File: config.mk
export PLATFORM = ihp-sg13g2
export DESIGN_NAME = conv_sequencer
export DESIGN_NICKNAME = d
export VERILOG_FILES = /design/src/rtl/conv_sequencer.sv
export SDC_FILE = /design/constraint.sdc
export NUM_CORES = 1
export LEC_CHECK = 0
export BUFFER_PORTS_ARGS = -buffer_cell sg13g2_buf_2
export CORE_MARGIN = 20
export CORE_UTILIZATION = 45
export CTS_CLUSTER_DIAMETER = 100
export CTS_CLUSTER_SIZE = 5
export DETAILED_ROUTE_END_ITERATION = 12
export GPL_ROUTABILITY_DRIVEN = 0
export HOLD_SLACK_MARGIN = 0.06
export PLACE_DENSITY = 0.8
export SYNTH_ARGS = -nofsm -noshare
export SYNTH_HDL_FRONTEND = slang
export SYNTH_SLANG_ARGS = --single-unit
export TNS_END_PERCENT = 50
File: constraint.sdc
create_clock -name clk -period 0.9 [get_ports clk]
set_input_delay 0 -clock clk [delete_from_list [all_inputs] [get_ports clk]]
set_output_delay 0 -clock clk [all_outputs]
set_load 0.02 [all_outputs]
File: src/rtl/conv_sequencer.sv
`default_nettype none
// ============================================================================
// Module      : conv_sequencer
// Description : Streams an IMG_W x IMG_H image out of a 1-cycle-latency ROM in
//               raster order, loads each pixel into a 3x3 window shifter and
//               flags every position where a full window is present.
//
//               Ports
//                 clk        rising-edge clock
//                 rst        synchronous active-high reset
//                 start      frame request pulse (accepted only in IDLE)
//                 out_ready  downstream accepts the current window result
//                 rom_en     ROM read strobe
//                 rom_addr   raster-order pixel address
//                 shift_en   window shift-register load enable
//                 out_valid  a full 3x3 window is present
//                 busy       high in RUN and DRAIN
//                 done       one-cycle pulse at frame end
//
//               Optional feature macro: SEQ_BACKPRESSURE_EN
//                 defined   : out_ready can stall the pipeline
//                 undefined : out_ready is ignored, frame time is fixed
// Revision    : 1.0 - initial release
// ============================================================================
module conv_sequencer #(
    parameter int IMG_W  = 32,
    parameter int IMG_H  = 32,
    parameter int ADDR_W = 10
) (
    input  logic              clk,
    input  logic              rst,
    input  logic              start,
    input  logic              out_ready,
    output logic              rom_en,
    output logic [ADDR_W-1:0] rom_addr,
    output logic              shift_en,
    output logic              out_valid,
    output logic              busy,
    output logic              done
);

    localparam int C_COL_W = (IMG_W > 1) ? $clog2(IMG_W) : 1;
    // One extra code so the row counter can step past the last row cleanly
    localparam int C_ROW_W = $clog2(IMG_H + 1);

    localparam logic [ADDR_W-1:0]  C_LAST_ADDR = ADDR_W'(IMG_W * IMG_H - 1);
    localparam logic [C_COL_W-1:0] C_COL_LAST  = C_COL_W'(IMG_W - 1);
    localparam logic [C_COL_W-1:0] C_COL_TWO   = C_COL_W'(2);
    localparam logic [C_ROW_W-1:0] C_ROW_TWO   = C_ROW_W'(2);

    typedef enum logic [1:0] {
        S_IDLE  = 2'd0,
        S_RUN   = 2'd1,
        S_DRAIN = 2'd2,
        S_DONE  = 2'd3
    } state_t;

    state_t              r_state;
    logic [ADDR_W-1:0]   r_addr;
    logic [C_COL_W-1:0]  r_col;
    logic [C_ROW_W-1:0]  r_row;
    logic                r_pending;
    logic                r_out_valid;
    logic                r_busy;
    logic                r_done;

    logic                w_ready_eff;
    logic                w_stall;
    logic                w_rom_en;
    logic                w_shift_en;
    logic                w_win;

`ifdef SEQ_BACKPRESSURE_EN
    assign w_ready_eff = out_ready;
`else
    // Downstream is assumed to always take the result; out_ready has no effect
    logic w_unused_ready;
    assign w_unused_ready = out_ready;
    assign w_ready_eff    = 1'b1;
`endif

    // A result that is presented but not taken freezes the whole pipeline
    assign w_stall    = r_out_valid & ~w_ready_eff;
    assign w_rom_en   = (r_state == S_RUN) & ~w_stall;
    // The ROM holds its data while rom_en is low, so a pending pixel can wait
    assign w_shift_en = r_pending & ~w_stall;
    // Pixel being shifted closes a 3x3 window once two rows and two columns precede it
    assign w_win      = (r_col >= C_COL_TWO) & (r_row >= C_ROW_TWO);

    always_ff @(posedge clk) begin
        if (rst) begin
            r_state     <= S_IDLE;
            r_addr      <= '0;
            r_col       <= '0;
            r_row       <= '0;
            r_pending   <= 1'b0;
            r_out_valid <= 1'b0;
            r_busy      <= 1'b0;
            r_done      <= 1'b0;
        end else begin
            // Read issued this cycle becomes the pixel to shift next cycle
            r_pending <= w_rom_en | (r_pending & ~w_shift_en);

            if (w_shift_en) begin
                if (r_col == C_COL_LAST) begin
                    r_col <= '0;
                    r_row <= r_row + 1'b1;
                end else begin
                    r_col <= r_col + 1'b1;
                end
            end

            if (w_shift_en && w_win) begin
                r_out_valid <= 1'b1;
            end else if (w_ready_eff) begin
                r_out_valid <= 1'b0;
            end

            // Address parks on the last pixel instead of wrapping
            if (w_rom_en && (r_addr != C_LAST_ADDR)) begin
                r_addr <= r_addr + 1'b1;
            end

            case (r_state)
                S_IDLE: begin
                    r_done <= 1'b0;
                    if (start) begin
                        r_state     <= S_RUN;
                        r_busy      <= 1'b1;
                        r_addr      <= '0;
                        r_col       <= '0;
                        r_row       <= '0;
                        r_pending   <= 1'b0;
                        r_out_valid <= 1'b0;
                    end
                end
                S_RUN: begin
                    if (w_rom_en && (r_addr == C_LAST_ADDR)) begin
                        r_state <= S_DRAIN;
                    end
                end
                S_DRAIN: begin
                    if (!r_pending && (!r_out_valid || w_ready_eff)) begin
                        r_state <= S_DONE;
                        r_busy  <= 1'b0;
                        r_done  <= 1'b1;
                    end
                end
                S_DONE: begin
                    // start is deliberately not looked at here
                    r_state <= S_IDLE;
                    r_done  <= 1'b0;
                end
                default: begin
                    r_state <= S_IDLE;
                    r_busy  <= 1'b0;
                    r_done  <= 1'b0;
                end
            endcase
        end
    end

    // Outputs are forced low for the whole time reset is held
    assign rom_en    = w_rom_en & ~rst;
    assign rom_addr  = rst ? '0 : r_addr;
    assign shift_en  = w_shift_en & ~rst;
    assign out_valid = r_out_valid & ~rst;
    assign busy      = r_busy & ~rst;
    assign done      = r_done & ~rst;

endmodule
`default_nettype wire

# After elaboration in Yosys (flattened, before gate mapping)
# Index checks and enable logic that the tools add are counted.
[classes] reduce_logical=10 muxes=26 order_cmp=2 n_bitwise=7 n_eq_ne=9 addsub=3
[ops] operator="two-way mux 10 bit" n=4
[ops] operator="two-way mux 6 bit" n=4
[ops] operator="two-way mux 5 bit" n=4
[ops] operator="adder 10 x 1 -> 10 bit (second input constant)" n=1
[ops] operator="equality test 10 bit (second input constant)" n=1
[ops] operator="!= test 10 bit (second input constant)" n=1
[ops] operator="two-way mux 1 bit" n=8
[ops] operator="one-hot mux 2 bit (4 select lines)" n=1
[ops] operator="adder 6 x 1 -> 6 bit (second input constant)" n=1
[ops] operator="bitwise AND 1 bit" n=6
[ops] operator="greater-or-equal comparator 6 x 2 -> 1 bit (second input constant)" n=1
[ops] operator="two-way mux 2 bit" n=3
[ops] operator="AND reduction 3 bit" n=2
[ops] operator="adder 5 x 1 -> 5 bit (second input constant)" n=1
[ops] operator="equality test 5 bit (second input constant)" n=1
[ops] operator="greater-or-equal comparator 5 x 2 -> 1 bit (second input constant)" n=1
[ops] operator="equality test 2 bit (second input constant)" n=2
[ops] operator="!= test 2 bit (second input constant)" n=2
[ops] operator="one-hot mux 1 bit (2 select lines)" n=2
[ops] operator="nonzero test 2 bit" n=2
[ops] operator="logical AND 1 bit" n=3
[ops] operator="equality test 2 x 1 -> 1 bit (second input constant)" n=1
[ops] operator="logical NOT 2 bit" n=1
[ops] operator="!= test 2 x 1 -> 1 bit (second input constant)" n=1
[ops] operator="other kinds (3)" n=3
[totals] input_bits=4 reg_bits=27 output_inout_bits=15 word_cells=65

# Longest topological paths before layout
# Gate-level depths: netlist of the first run.
[depth] ltp_word=6 depth_mapped=5 ltp_nobuf=4

# Worst setup path after synthesis of the first run
# Ideal clock, no wire load.
[synth_timing] kind="register to register" start="register r_pending" end="register r_row[5]" setup_ns=0.126 stages_incl_launch_ff=6 arrival_time_ns=0.863 slack_ns=-0.090 cell_sequence="dfrbpq_1 > and4_1 > buf_2 > nand4_1 > or3_1 > a21oi_1"
[synth_via] elab_chain_len=3
[synth_lines] item="start, declared" line="62" source="logic r_pending;"
[synth_lines] item="start signal, assigned" line="102" source="r_pending <= w_rom_en | (r_pending & ~w_shift_en);"
[synth_lines] item="two-way mux 6 bit (*)" line="104" source="if (w_shift_en) begin"
[synth_lines] item="two-way mux 6 bit" line="127" source="if (start) begin"
[synth_lines] item="two-way mux 6 bit (*)" line="124" source="case (r_state)"
[synth_lines] item="end signal, assigned" line="107" source="r_row <= r_row + 1'b1;"
[synth_lines] item="end, declared" line="61" source="logic [C_ROW_W-1:0] r_row;"
# Every way passes the cells marked *; elsewhere a longest branch is shown, timed or not.
# A chain may end at the register's enable or synchronous reset.

# Worst setup path after layout of the first run
[layout_timing] start="register r_addr[5]" end="register r_addr[8]"
[layout_via] elab_chain_len=5 word_cells_on_any_way=6
[layout_lines] item="start, declared" line="59" source="logic [ADDR_W-1:0] r_addr;"
[layout_lines] item="start signal, assigned" line="121" source="r_addr <= r_addr + 1'b1;"
[layout_lines] item="parallel branches: the longest is 2 deep, another holds adder 10 x 1 -> 10 bit"
[layout_lines] item="two-way mux 10 bit (*)" line="120" source="if (w_rom_en && (r_addr != C_LAST_ADDR)) begin"
[layout_lines] item="two-way mux 10 bit" line="127"
[layout_lines] item="two-way mux 10 bit (*)" line="124"
# Mark *: on every way between the ends.

==> results of run 1 <==
[metal layers]
metal   track usage  up-vias
Metal1            -      681
Metal3       0.0724       36
Metal4            0        0
Metal2        0.148      538
Metal5            0        -
[registers in the layout, indices dropped and copies added, names as in the netlist]
signal,flops
r_busy,1
r_col,5
r_state,2
r_pending,1
r_done,1
r_out_valid,1
r_addr,10
r_row,6
[repair_timing]
action / 4_1_cts / 5_1_grt
pin swaps: 8 / 9
setup endpoints to repair: 12 / 22
setup buffers: 2 / 5
gates resized for setup: 4 / 21
[metrics by stage]
step / setup TNS [ns] / hold slack, ns / instances / cell area, um2
floorplan: -0.187 / 0.0558 / 175 / 2710
global placement: -0.00471 / 0.206 / 223 / 3090
detailed placement: -0.0894 / 0.213 / 223 / 3090
CTS: -0.0909 / 0.0948 / 233 / 3200
global route: -0.868 / 0.110 / 238 / 3330
finish: -0.191 / 0.111 / 238 / 3330
[cells in the mapped netlist, types with 2 or more instances]
cell | n | area share
sg13g2_dfrbpq_1 | 27 | 0.53
sg13g2_nor2_1 | 20 | 0.058
sg13g2_nor2b_1 | 20 | 0.073
sg13g2_a21oi_1 | 13 | 0.048
sg13g2_o21ai_1 | 9 | 0.033
sg13g2_nand2_1 | 8 | 0.023
sg13g2_xor2_1 | 7 | 0.041
sg13g2_nor3_1 | 6 | 0.022
sg13g2_inv_1 | 5 | 0.011
sg13g2_nand4_1 | 5 | 0.022
sg13g2_nor4_1 | 4 | 0.018
sg13g2_xnor2_1 | 4 | 0.023
sg13g2_and4_1 | 3 | 0.018
sg13g2_buf_1 | 3 | 0.0088
sg13g2_nand3_1 | 3 | 0.011
sg13g2_and2_1 | 2 | 0.0073
sg13g2_buf_2 | 2 | 0.0073
sg13g2_nand3b_1 | 2 | 0.010
[worst paths after layout]
path / end / slack (ns) / cells after the start
setup reg to reg: r_addr[8]$_SDFF_PP0_ / -0.04 / 6
hold reg to reg: r_addr[7]$_SDFF_PP0_ / 0.31 / 2
hold / removal: r_state[0]$_SDFFE_PP0P_ / 0.11 / 3
setup / recovery: r_addr[8]$_SDFF_PP0_ / -0.04 / 6
[critical path: stages (launching register included)]
cell             delay, ns
sg13g2_dfrbpq_1       0.19
sg13g2_nand4_1        0.12
sg13g2_buf_4          0.12
sg13g2_nor4_2         0.11
sg13g2_buf_2          0.13
sg13g2_nor2_2         0.06
sg13g2_nor3_2         0.08
[area by class of cell]
cell class | count | area [um2] | area share
sequential | 27 | 1340 | 0.403
inverter | 5 | 29.0 | 0.00871
clock inverter | 1 | 5.44 | 0.00163
tie | 27 | 196 | 0.0588
multi-input combinational | 111 | 1150 | 0.345
clock buffer | 7 | 87.1 | 0.0261
timing repair buffer | 60 | 521 | 0.156
[power by group through the flow]
stage	Clock (mW)	Combinational [mW]	Sequential, mW
2_1_floorplan	0	0.0618	1.67
3_3_place_gp	0	0.0997	1.67
3_5_place_dp	0	0.106	1.67
4_1_cts	0.507	0.108	1.64
5_1_grt	0.547	0.137	1.64
6_report	0.495	0.124	1.65
[cells in the final DEF, fill, tap and decap left out, types with 2 or more instances in the layout]
cell type and instances:
sg13g2_inv_1 5, sg13g2_a21oi_1 11, sg13g2_buf_8 2, sg13g2_dfrbpq_1 15, sg13g2_and2_1 2, sg13g2_nand2_1 8, sg13g2_nand4_1 5, sg13g2_buf_1 37
sg13g2_xnor2_1 4, sg13g2_nand3_1 3, sg13g2_nor2_2 5, sg13g2_nor2b_1 19, sg13g2_o21ai_1 9, sg13g2_nor4_2 2, sg13g2_nor3_2 3, sg13g2_nor4_1 3
sg13g2_a21oi_2 2, sg13g2_tiehi 27, sg13g2_dfrbpq_2 12, sg13g2_nor2_1 15, sg13g2_buf_2 21, sg13g2_nor3_1 3, sg13g2_xor2_1 7, sg13g2_and4_1 3
sg13g2_nand3b_1 2, sg13g2_buf_4 7
[cell families after synthesis]
logic type                Yosys count  share of synthesized area
DFF                                27                      0.533
AOI/OAI and AO/OA                  24                     0.0914
and+or+nand+nor                    76                      0.281
xor gates and xnor gates           11                     0.0643
other                               1                    0.00292
buffers and inverters              10                     0.0270
==> results list, run 1 <==
* Result of the run: finished with violations
- Failing checks: setup timing
* I/O pin cnt: 19
- Critical Path End Type: flop
* Number of antenna violations at the first check in global routing: 0
- The initial utilization of the core area, before any placement, comes to 0.494.
- For the final database, setup skew stands at 0.00318 ns.
* Post-route worst setup slack: -0.0383 ns
- Core footprint: 5030 um2
* Crit path time final: 0.938 ns
- First-pass DRT Iterations: 4
- NumNets Final: 241
* Proportion of total power due to net switching: 0.153
* Ant diodes: 0
- Sink Count: 27
* Tot GR Track Use: 0.0528
* Setup repair after global routing missed its margin: true
- Part of the power in combinational logic: 0.055
- Net load switching power: 0.345 mW
- OpenSTA, run right after detailed placement, puts the worst setup slack at -0.0301 ns.
* Worst IR Drop VDD: 2810 uV
* Startpoint of the tightest hold check path: start
- The total count of hold-check failures in the final report came to 0.
- Total wirelength of the detailed-routed design: 4810 um
- Rows: 18
- Die width: 114 um
* Number of H-tree branching levels: 2
- Final Power: 2.26 mW
- Critical Path RT: 0.97 ns
- The highest layer touched by signal routing is Metal4.
* Mean Syn Cell Area: 16.7 um2
* Final max-slew violation count: 0
- Floorplan die area: 13100 um2
* Clock share of power: 0.219
- The synthesized design contains 27 register bits.
* Transition time at the pin with the least slew margin: 0.211 ns
- WL per Instance: 20.2 um
- Setup violations remaining at the end of the flow were counted as 10.
- Fmax: 1.07 GHz
- Internal power comes to 1.92 mW.
- Across all layers, the routed design uses 1255 vias.
- The analysis attributes to cell leakage a power of 122 nW.
* Relative slew margins: 0.916
* HPWL Detailed: 3590 um
* Synth-to-layout area growth: 34.4%
- In this run the critical register-to-register path is launched from r_addr[5]$_SDFF_PP0_.
* Synthesized instance count: 149
- Fraction of layout cells with a size suffix above 1: 0.239
* Fill cells: 257
* IO buf count: 17
- Entering global routing, the biggest net connects 9 pins.
* Most frequently used flop master after synthesis: sg13g2_dfrbpq_1
- Power spread over the standard cell area amounts to 679 nW/um2.
* Number of buffers created by CTS: 5
- Remaining global-route overflow: 0
* Utilization after layout: 0.663
- Flop pwr share: 0.727
- Proportion of synthesized chip area in sequential cells: 0.533
- Hold/Removal Path Class: in -> reg
- Timing startpoint of the critical path: r_addr[5]$_SDFF_PP0_
- After clock tree synthesis, the clock-pin slew on the worst setup and hold paths is 0.05 ns.
- Using the TritonRoute via totals, the vias-per-cell ratio works out to 5.27.
- Tap insertion was completed with 0 tapcells.
- In the final routing, the length of wire on Metal2 measures 2850 um.
* Metal4 WL post-DR: 230 um
* Share of the clock period used by the worst path: 1.04
* Arrival time reported for the critical path endpoint: 1.01 ns
- Clock Tree Root: sg13g2_buf_4
* Antenna viol nets, final: 0
* Synth warnings: 1
- Launching element type of the critical path: flop
* Worst skew pair latency: 0.20 ns
* Count of routing violations after the opening detailed-route iteration: 48
* Hold Buf Count CTS: 0
* Synthesized cell area: 2480 um2
- Clk buf depth: 2
- In the detailed route, the total length drawn on Metal3 is 1730 um.
- Synthesis instantiated 24 different standard cells from the library.
- Along the worst path, the maximum fanout reaches 4.
- Number of max-cap violations: 0
- The number of global-route vias before repair came to 1242.
- DRC violations left: 0
* Height of the chip: 114 um
- TritonCTS built the clock tree.
* Global-route wire length before repair: 7640 um
* Pins over their fanout limit: 0
- The critical path in this run is classified as reg -> reg.
No activity file was read; power rests on OpenSTA's default activity.
==> run 2: changes to the inputs <==
--- a/config.mk
+++ b/config.mk
@@ -5,6 +5,7 @@
 export SDC_FILE = /design/constraint.sdc
 export NUM_CORES = 1
 export LEC_CHECK = 0
+export ABC_AREA = 1
 export BUFFER_PORTS_ARGS = -buffer_cell sg13g2_buf_2
 export CORE_MARGIN = 20
 export CORE_UTILIZATION = 45
@@ -14,6 +15,7 @@
 export GPL_ROUTABILITY_DRIVEN = 0
 export HOLD_SLACK_MARGIN = 0.06
 export PLACE_DENSITY = 0.8
+export SLEW_MARGIN = 20
 export SYNTH_ARGS = -nofsm -noshare
 export SYNTH_HDL_FRONTEND = slang
 export SYNTH_SLANG_ARGS = --single-unit
==> results list, run 2 <==
* Proportion of total power due to net switching: 0.178 (+0.0258)
- Rows: 18 (unchanged)
- Reg clk slew, reported paths: 0.05 ns (about the same)
- Failing checks: setup timing
* Leading cell types in the layout, fill and taps excluded: sg13g2_buf_1 (41), sg13g2_nor2_1 (28), sg13g2_buf_2 (27), sg13g2_tiehi (27), sg13g2_dfrbpq_1 (22)
- The buffer and inverter count on the worst path came to 1 (-1).
- Setup repair after global routing could not meet its margin everywhere.
- Fraction of layout cells with a size suffix above 1: 0.357 (+0.117)
* Share of the clock period used by the worst path: 1.23 (+0.192)
- The remaining antenna violation count came to 0 (unchanged).
- Ratio of routed vias to standard cells: 4.80 (-9.0%)
- The violation count after the first detailed-routing iteration came to 50 (+4.2%).
* Highest-delay cell along the critical path: sg13g2_dfrbpq_2
- The area of the multi-input gates is 1130 um2 (-1.9%).
- Fill cells: 229 (-11%)
- I/O pin cnt: 19 (unchanged)
- The y dimension of the die is 113 um (-0.96%).
- The transition at the pin with the smallest max-transition slack is 0.220 ns (+0.00910 ns).
- The final antenna diode count was 0 (unchanged).
* Flop pwr share: 0.685 (-0.042)
- The starting utilization of the core area was 0.485 (-0.00813).
- Result of the run: finished with violations
- Kind of cell adding the most delay to the critical path: simple AND/OR/NAND/NOR gates
* DRC violations left: 0 (unchanged)
* Number of flip-flops in the largest register: 10 (unchanged)
* Area leader, netlist: sg13g2_dfrbpq_1
- The core outline area came to 4960 um2 (-1.3%).
- The max-fanout violation count came to 0 (unchanged).
* Number of distinct library cells after synthesis: 24 (unchanged)
* Number of H-tree branching levels: 2 (unchanged)
- The average wire length per cell after detail routing came to 17.0 um (-16%).
* Largest registers ranked by flip-flop count: r_addr x10, r_row x6, r_col x5
- Layout Skew: 0.00339 ns (+0.000207 ns)
- Synth-to-layout area growth: 44.7%
* Launching element type of the critical path: flop
- The number of CTS-inserted buffers is 5 (unchanged).
* Fmax: 0.900 GHz (-16%)
- The maximum single-stage delay on the critical path came to 0.22 ns (+0.03 ns).
- First-pass DRT Iterations: 4 (unchanged)
* Most frequently used flop master after synthesis: sg13g2_dfrbpq_1
- Arrival time reported for the critical path endpoint: 1.19 ns (+0.18 ns)
- Tot GR Track Use: 0.0477 (-0.00511)
* Via count of the first global-routing pass: 1208 (-2.7%)
* Synthesized cell area: 2410 um2 (-2.9%)
* Clock share of power: 0.190 (-0.029)
- The combined flip-flop and latch cell area was 1330 um2 (-0.94%).
* Cell area reported after detailed placement: 3090 um2 (+0.24%)
* Most frequent cell after synthesis: sg13g2_nor2_1
* Crit-path cells: inv_8 -> nor3_2 -> nand4_1 -> nor3_2 -> nand3_1 -> nand2b_2 -> nor2b_2
- Mean Syn Cell Area: 15.3 um2 (-8.5%)
* Number of antenna violations at the first check in global routing: 0 (unchanged)
* Metal4 WL post-DR: 31 um (-87%)
* Clock tree from TritonCTS: built
- Top cell types by occurrence after synthesis: sg13g2_nor2_1 (42), sg13g2_dfrbpq_1 (27), sg13g2_inv_1 (19), sg13g2_nor3_1 (19), sg13g2_nand2_1 (9)
* Post-route worst setup slack: -0.211 ns (-0.173 ns)
* Critical Path End Type: flop
* Hold/Removal Path Class: in -> reg
- The peak supply drop is 3600 uV (+28%).
- The final net count is 262 (+8.7%).
- Final max-slew violation count: 0 (unchanged)
- Remaining global-route overflow: 0 (unchanged)
- The total setup violations reported at the end of the flow was 25 (+15).
* Clk buf depth: 2 (unchanged)
* Worst Path Class, Setup: reg -> reg
- Pin count of the biggest net entering global routing: 9 (unchanged)
- Setup slack after placement: -0.118 ns (-0.0875 ns)
- The post-synthesis instance total was 158 (+6.0%).
- The amount of wire on Metal3 after detailed routing was 1620 um (-6.0%).
- Via total after detailed routing: 1238 (-1.4%)
* HPWL Detailed: 3170 um (-12%)
- Power per unit of standard cell area: 707 nW/um2 (+4.1%)
* Floorplan die area: 12800 um2 (-1.9%)
* Worst skew pair latency: 0.19 ns (about the same)
- Total internal power: 2.03 mW (+5.6%)
* Clock Tree Root: sg13g2_buf_4
* Proportion of synthesized chip area in sequential cells: 0.549 (+0.0161)
- The largest fanout on the critical path was 4 (unchanged).
- Leaving out fill and tap cells, the most frequent cell in the layout is sg13g2_buf_1.
- The first-pass GRT wire length came to 6850 um (-10%).
* Largest register by flop count: r_addr
- The total wire length is 4390 um (-8.7%).
- Crit path time final: 1.11 ns (+0.173 ns)
- The total of max-cap violations is 0 (unchanged).
- The well-tap cell count was 0 (unchanged).
- The part of the power in combinational logic came to 0.125 (+0.070).
- Leakage power figure: 115 nW (-5.6%)
* Net load switching power: 0.440 mW (+27%)
* Most area-consuming cells after synthesis: sg13g2_dfrbpq_1 (55%), sg13g2_nor2_1 (13%), sg13g2_nor3_1 (7.2%)
- The length of routed wiring on Metal2 came to 2740 um (-4.1%).
- The worst hold margin was 0.116 ns (+0.00508 ns).
* Most common cell on crit path: sg13g2_nor3_2
- The number of storage elements in the synthesis netlist came to 27 (unchanged).
- Final Power: 2.47 mW (+8.9%)
- Utilization after layout: 0.702 (+0.0394)
* Synth warnings: 1 (unchanged)
* Post-route cell area: 3490 um2 (+4.6%)
* Die width: 113 um (-0.96%)
- Relative slew margins: 0.912 (-0.00363)
- The data required time of the worst path was 0.98 ns (about the same).
- The fraction of post-synthesis cell area in the top cell type by area is 0.549 (+0.0161).
* IO buf count: 17 (unchanged)
- The clock sink count was 27 (unchanged).
- The total count of hold-check failures in the final report is 0 (unchanged).
==> run 2: final cells by class <==
| cell class | instances | area share |
|---|---|---|
| clock buffers | 6 | 0.0229 |
| clock inverters | 1 | 0.00156 |
| repair buffers | 70 | 0.174 |
| tie cells | 27 | 0.0562 |
| inverters | 21 | 0.0395 |
| multi-input cells | 106 | 0.324 |
| flip-flops and latches | 27 | 0.382 |
==> run 2: routing by layer <==
layer   share of wire  global-route usage  up-vias
Metal5              0                   0        -
Metal3           0.37              0.0661       10
Metal1              -                   -      705
Metal4         0.0071                   0        0
Metal2           0.62               0.133      523
==> run 2: what timing repair did <==
action                                  in CTS  in global routing
pin swaps                                    7                 12
gates resized for setup                     23                 27
endpoints found under the setup margin      24                 26
hold buffers                                 0                  0
setup buffers                                7                  3
==> run 2: logic make-up (layout without fill, tap and decap cells) <==
| logic type | after synthesis | after routing | share of synthesized area |
|---|---|---|---|
| and+or+nand+nor | 98 | 98 | 0.352 |
| DFF | 27 | 27 | 0.549 |
| buffers and inverters | 24 | 98 | 0.0655 |
| AOI/OAI and AO/OA | 8 | 8 | 0.0301 |
| other | 1 | 27 | 0.00301 |
==> run 2: power by group through the flow <==
stage | clock network (mW) | registers, mW | logic (mW)
3_3_place_gp | 0 | 1.70 | 0.223
4_1_cts | 0.479 | 1.69 | 0.271
6_report | 0.469 | 1.69 | 0.309
2_1_floorplan | 0 | 1.70 | 0.134
5_1_grt | 0.526 | 1.69 | 0.335
3_5_place_dp | 0 | 1.71 | 0.227
==> run 2: worst paths after layout <==
kind,start,to,slack (ns),cells past startpoint
worst max-delay path,r_col[1]$_SDFF_PP0_,r_row[5]$_SDFF_PP0_,-0.21,7
worst min-delay path,rst,r_addr[0]$_SDFF_PP0_,0.12,4
worst max register to register,r_col[1]$_SDFF_PP0_,r_row[5]$_SDFF_PP0_,-0.21,7
worst min register to register,r_done$_SDFFE_PP0P_,r_done$_SDFFE_PP0P_,0.31,2
==> run 2: stage by stage <==
step                      setup TNS, ns  cells
final                             -2.15    258
after global placement           -0.950    242
after floorplan                   -1.40    184
after global routing              -4.01    258
after CTS                         -1.52    255
after detailed placement          -1.80    242
==> run 2: worst register-to-register path: stages (launching register included) <==
cell and delay [ns]:
sg13g2_dfrbpq_2 0.22, sg13g2_inv_8 0.03, sg13g2_nor3_2 0.10, sg13g2_nand4_1 0.20, sg13g2_nor3_2 0.17, sg13g2_nand3_1 0.14
sg13g2_nand2b_2 0.05, sg13g2_nor2b_2 0.09
==> run 3: changes to the inputs <==
--- a/config.mk
+++ b/config.mk
@@ -8,13 +8,13 @@
 export ABC_AREA = 1
 export BUFFER_PORTS_ARGS = -buffer_cell sg13g2_buf_2
 export CORE_MARGIN = 20
-export CORE_UTILIZATION = 45
+export CORE_UTILIZATION = 40
 export CTS_CLUSTER_DIAMETER = 100
 export CTS_CLUSTER_SIZE = 5
 export DETAILED_ROUTE_END_ITERATION = 12
 export GPL_ROUTABILITY_DRIVEN = 0
 export HOLD_SLACK_MARGIN = 0.06
-export PLACE_DENSITY = 0.8
+export PLACE_DENSITY = 0.73
 export SLEW_MARGIN = 20
 export SYNTH_ARGS = -nofsm -noshare
 export SYNTH_HDL_FRONTEND = slang
==> results list, run 3 (same netlist as run 2, synthesis figures left out) <==
- The register-to-register path setup slack is -0.18 ns (+0.03 ns).
* Uppermost layer routed: Metal4
- The number of buffers between clock root and the deepest sink came to 2 (unchanged).
- Proportion of total power due to net switching: 0.172 (-0.00659)
* Layout Skew: 0.00597 ns (+0.00259 ns)
- Clock Tree Root: sg13g2_buf_4
- The x dimension of the die is 118 um (+3.9%).
* WL per Instance: 16.2 um (-4.8%)
- The minimum period implied by the final worst setup slack came to 1.08 ns (-0.0349 ns).
- Metal3 wire length: 1700 um (+4.6%)
* Reg clk slew, reported paths: 0.05 ns (about the same)
* DRC violations left: 0 (unchanged)
- Leading cell types in the layout, fill and taps excluded: sg13g2_buf_1 (44), sg13g2_nor2_1 (30), sg13g2_tiehi (27)
- The worst path setup slack after routing came to -0.176 ns (+0.0349 ns).
- I/O pin cnt: 19 (unchanged)
- The violation count after the first detailed-routing iteration was 39 (-22%).
- FF-to-FF Start: r_pending$_SDFF_PP0_
* Worst Path Class, Setup: reg -> reg
* Tot GR Track Use: 0.0446 (-0.00307)
- Total wirelength of the detailed-routed design: 4160 um (-5.2%)
* Final max-slew violation count: 0 (unchanged)
* Worst IR Drop VDD: 5310 uV (+48%)
- The part of the power in combinational logic came to 0.114 (-0.011).
* Timing startpoint of the critical path: r_pending$_SDFF_PP0_
* Metal2 routed wirelength after detailed routing: 2400 um (-12%)
- Remaining global-route overflow: 0 (unchanged)
* Biggest fanout along the worst timing path: 3 (-1)
- The core outline area was 5550 um2 (+12%).
- Via count of the first global-routing pass: 1270 (+5.1%)
- Worst reg2reg path endpoint: r_row[4]$_SDFF_PP0_
- Clock tree from TritonCTS: built
- The maximum number of pins on one net before global-route repair came to 9 (unchanged).
- The post-layout utilization of the core is 0.618 (-0.0843).
- HPWL Detailed: 3120 um (-1.7%)
- The post-route clock period utilization was 1.20 (-0.0388).
* Ant diodes: 0 (unchanged)
* Most frequent standard cell in the layout excluding fill and tap cells: sg13g2_buf_1
* Worst skew pair latency: 0.20 ns (about the same)
- Largest registers ranked by flip-flop count: r_addr x10, r_row x6, r_col x5
- The ratio of routed vias to standard cells is 4.73 (-1.4%).
- Result of the run: finished with violations
- The number of fill cells in the layout is 298 (+30%).
* IO buf count: 17 (unchanged)
* Clock share of power: 0.198 (+0.008)
- Final Power: 2.45 mW (-0.66%)
- The well-tap cell count is 0 (unchanged).
* Transition time at the pin with the least slew margin: 0.189 ns (-0.0310 ns)
- Relative slew margins: 0.925 (+0.0124)
- Synth-to-layout area growth: 42.4%
- The total count of hold-check failures in the final report is 0 (unchanged).
- The max-fanout violation count came to 0 (unchanged).
- NumNets Final: 260 (-0.76%)
* Launching element type of the critical path: flop
- The final reports fail on setup timing.
- Arrival time reported for the critical path endpoint: 1.16 ns (-0.03 ns)
- Leakage power figure: 149 nW (+30%)
- Largest register by flop count: r_addr
* Number of buffers created by CTS: 5 (unchanged)
- The internal power contribution came to 2.03 mW (+0.13%).
- Number of flip-flops in the largest register: 10 (unchanged)
- Fraction of layout cells with a size suffix above 1: 0.315 (-0.0414)
- Floorplan die area: 13800 um2 (+8.0%)
* Height of the chip: 118 um (+3.9%)
- The initial antenna violation count was 0 (unchanged).
- Global-route wire length before repair: 7070 um (+3.3%)
* Number of H-tree branching levels: 2 (unchanged)
- The depth of the worst register-to-register path came to 8 (+1).
* First-pass DRT Iterations: 4 (unchanged)
- Critical Path RT: 0.98 ns (about the same)
- The remaining antenna violation count came to 0 (unchanged).
* Critical Path End Type: flop
- The starting utilization of the core area was 0.434 (-0.0513).
* Flop pwr share: 0.688 (+0.003)
- The power density of the placed cells is 714 nW/um2 (+0.97%).
- Sink Count: 27 (unchanged)
* Cell area reported after detailed placement: 3080 um2 (-0.35%)
- The reported net switching power was 0.421 mW (-4.3%).
- The detailed-route via count came to 1216 (-1.8%).
* Setup repair after global routing missed its margin: true
- Number of max-cap violations: 0 (unchanged)
- Post-route cell area: 3430 um2 (-1.6%)
* Rows: 19 (+1)
* Hold/Removal Path Class: in -> reg
* Fmax: 0.929 GHz (+3.2%)
- Metal4 WL post-DR: 66 um (+110%)
- The total setup violations reported at the end of the flow is 15 (-40%).
- In this run the worst setup path terminates at r_row[4]$_SDFF_PP0_.
[run 3: changes by cell type in the layout (fill, tap and decap cells not counted), sizes merged]
cell / before / now
dlygate4sd3: 0 / 1
buf: 76 / 74
[run 3: worst min path at each step]
| stage | start | to | slack [ns] | cells after the start |
|---|---|---|---|---|
| 3_5_place_dp | rst | r_done$_SDFFE_PP0P_ | 0.19 | 2 |
| 4_1_cts | start | r_addr[0]$_SDFF_PP0_ | 0.21 | 7 |
| 5_1_grt | start | r_addr[0]$_SDFF_PP0_ | 0.26 | 7 |
| 2_1_floorplan | rst | rom_addr[0] | 0.06 | 1 |
| 3_3_place_gp | rst | r_done$_SDFFE_PP0P_ | 0.20 | 2 |
| 6_report | start | r_addr[0]$_SDFF_PP0_ | 0.22 | 7 |
[run 3: layout make-up]
| class | instances | area (um2) | share of cell area |
|---|---|---|---|
| multi-input cells | 106 | 1080 | 0.315 |
| inverters | 21 | 136 | 0.0397 |
| flip-flops and latches | 27 | 1330 | 0.389 |
| clock buffers | 7 | 87.1 | 0.0254 |
| repair buffers | 68 | 591 | 0.172 |
| clock inverters | 1 | 5.44 | 0.00159 |
| tie cells | 27 | 196 | 0.0571 |
[run 3: routing by layer]
metal,GRT usage,vias up
Metal4,0,0
Metal3,0.0709,17
Metal2,0.113,503
Metal5,0,-
Metal1,-,696
[run 3: metrics by stage]
step	setup slack (ns)	std cells	setup TNS, ns	hold slack, ns
after global placement	-0.0948	240	-0.815	0.195
after CTS	-0.159	256	-1.00	0.212
after floorplan	-0.159	184	-1.40	0.0649
after global routing	-0.236	257	-3.17	0.260
after detailed placement	-0.165	240	-1.28	0.195
final	-0.176	257	-1.38	0.224
[run 3: power groups by stage]
stage	combinational, mW	clock [mW]	sequential, mW
after CTS	0.264	0.498	1.68
final	0.279	0.484	1.69
after floorplan	0.134	0	1.70
after detailed placement	0.229	0	1.71
after global routing	0.315	0.547	1.69
after global placement	0.226	0	1.71
[run 3: critical path: stages, from the launching register on]
cell,delay [ns]
sg13g2_dfrbpq_2,0.19
sg13g2_nand2_2,0.06
sg13g2_nor3_2,0.11
sg13g2_nand4_1,0.17
sg13g2_nor3_2,0.13
sg13g2_buf_1,0.11
sg13g2_and2_1,0.11
sg13g2_nor2_2,0.04
sg13g2_nor2_2,0.04
[run 3: repair_timing]
action | in CTS | in global routing
hold buffers | 1 | 0
setup endpoints to repair | 23 | 26
hold endpoints to repair | 2 | 0
pin swaps | 12 | 6
resized for setup | 26 | 12
setup buffers | 8 | 5
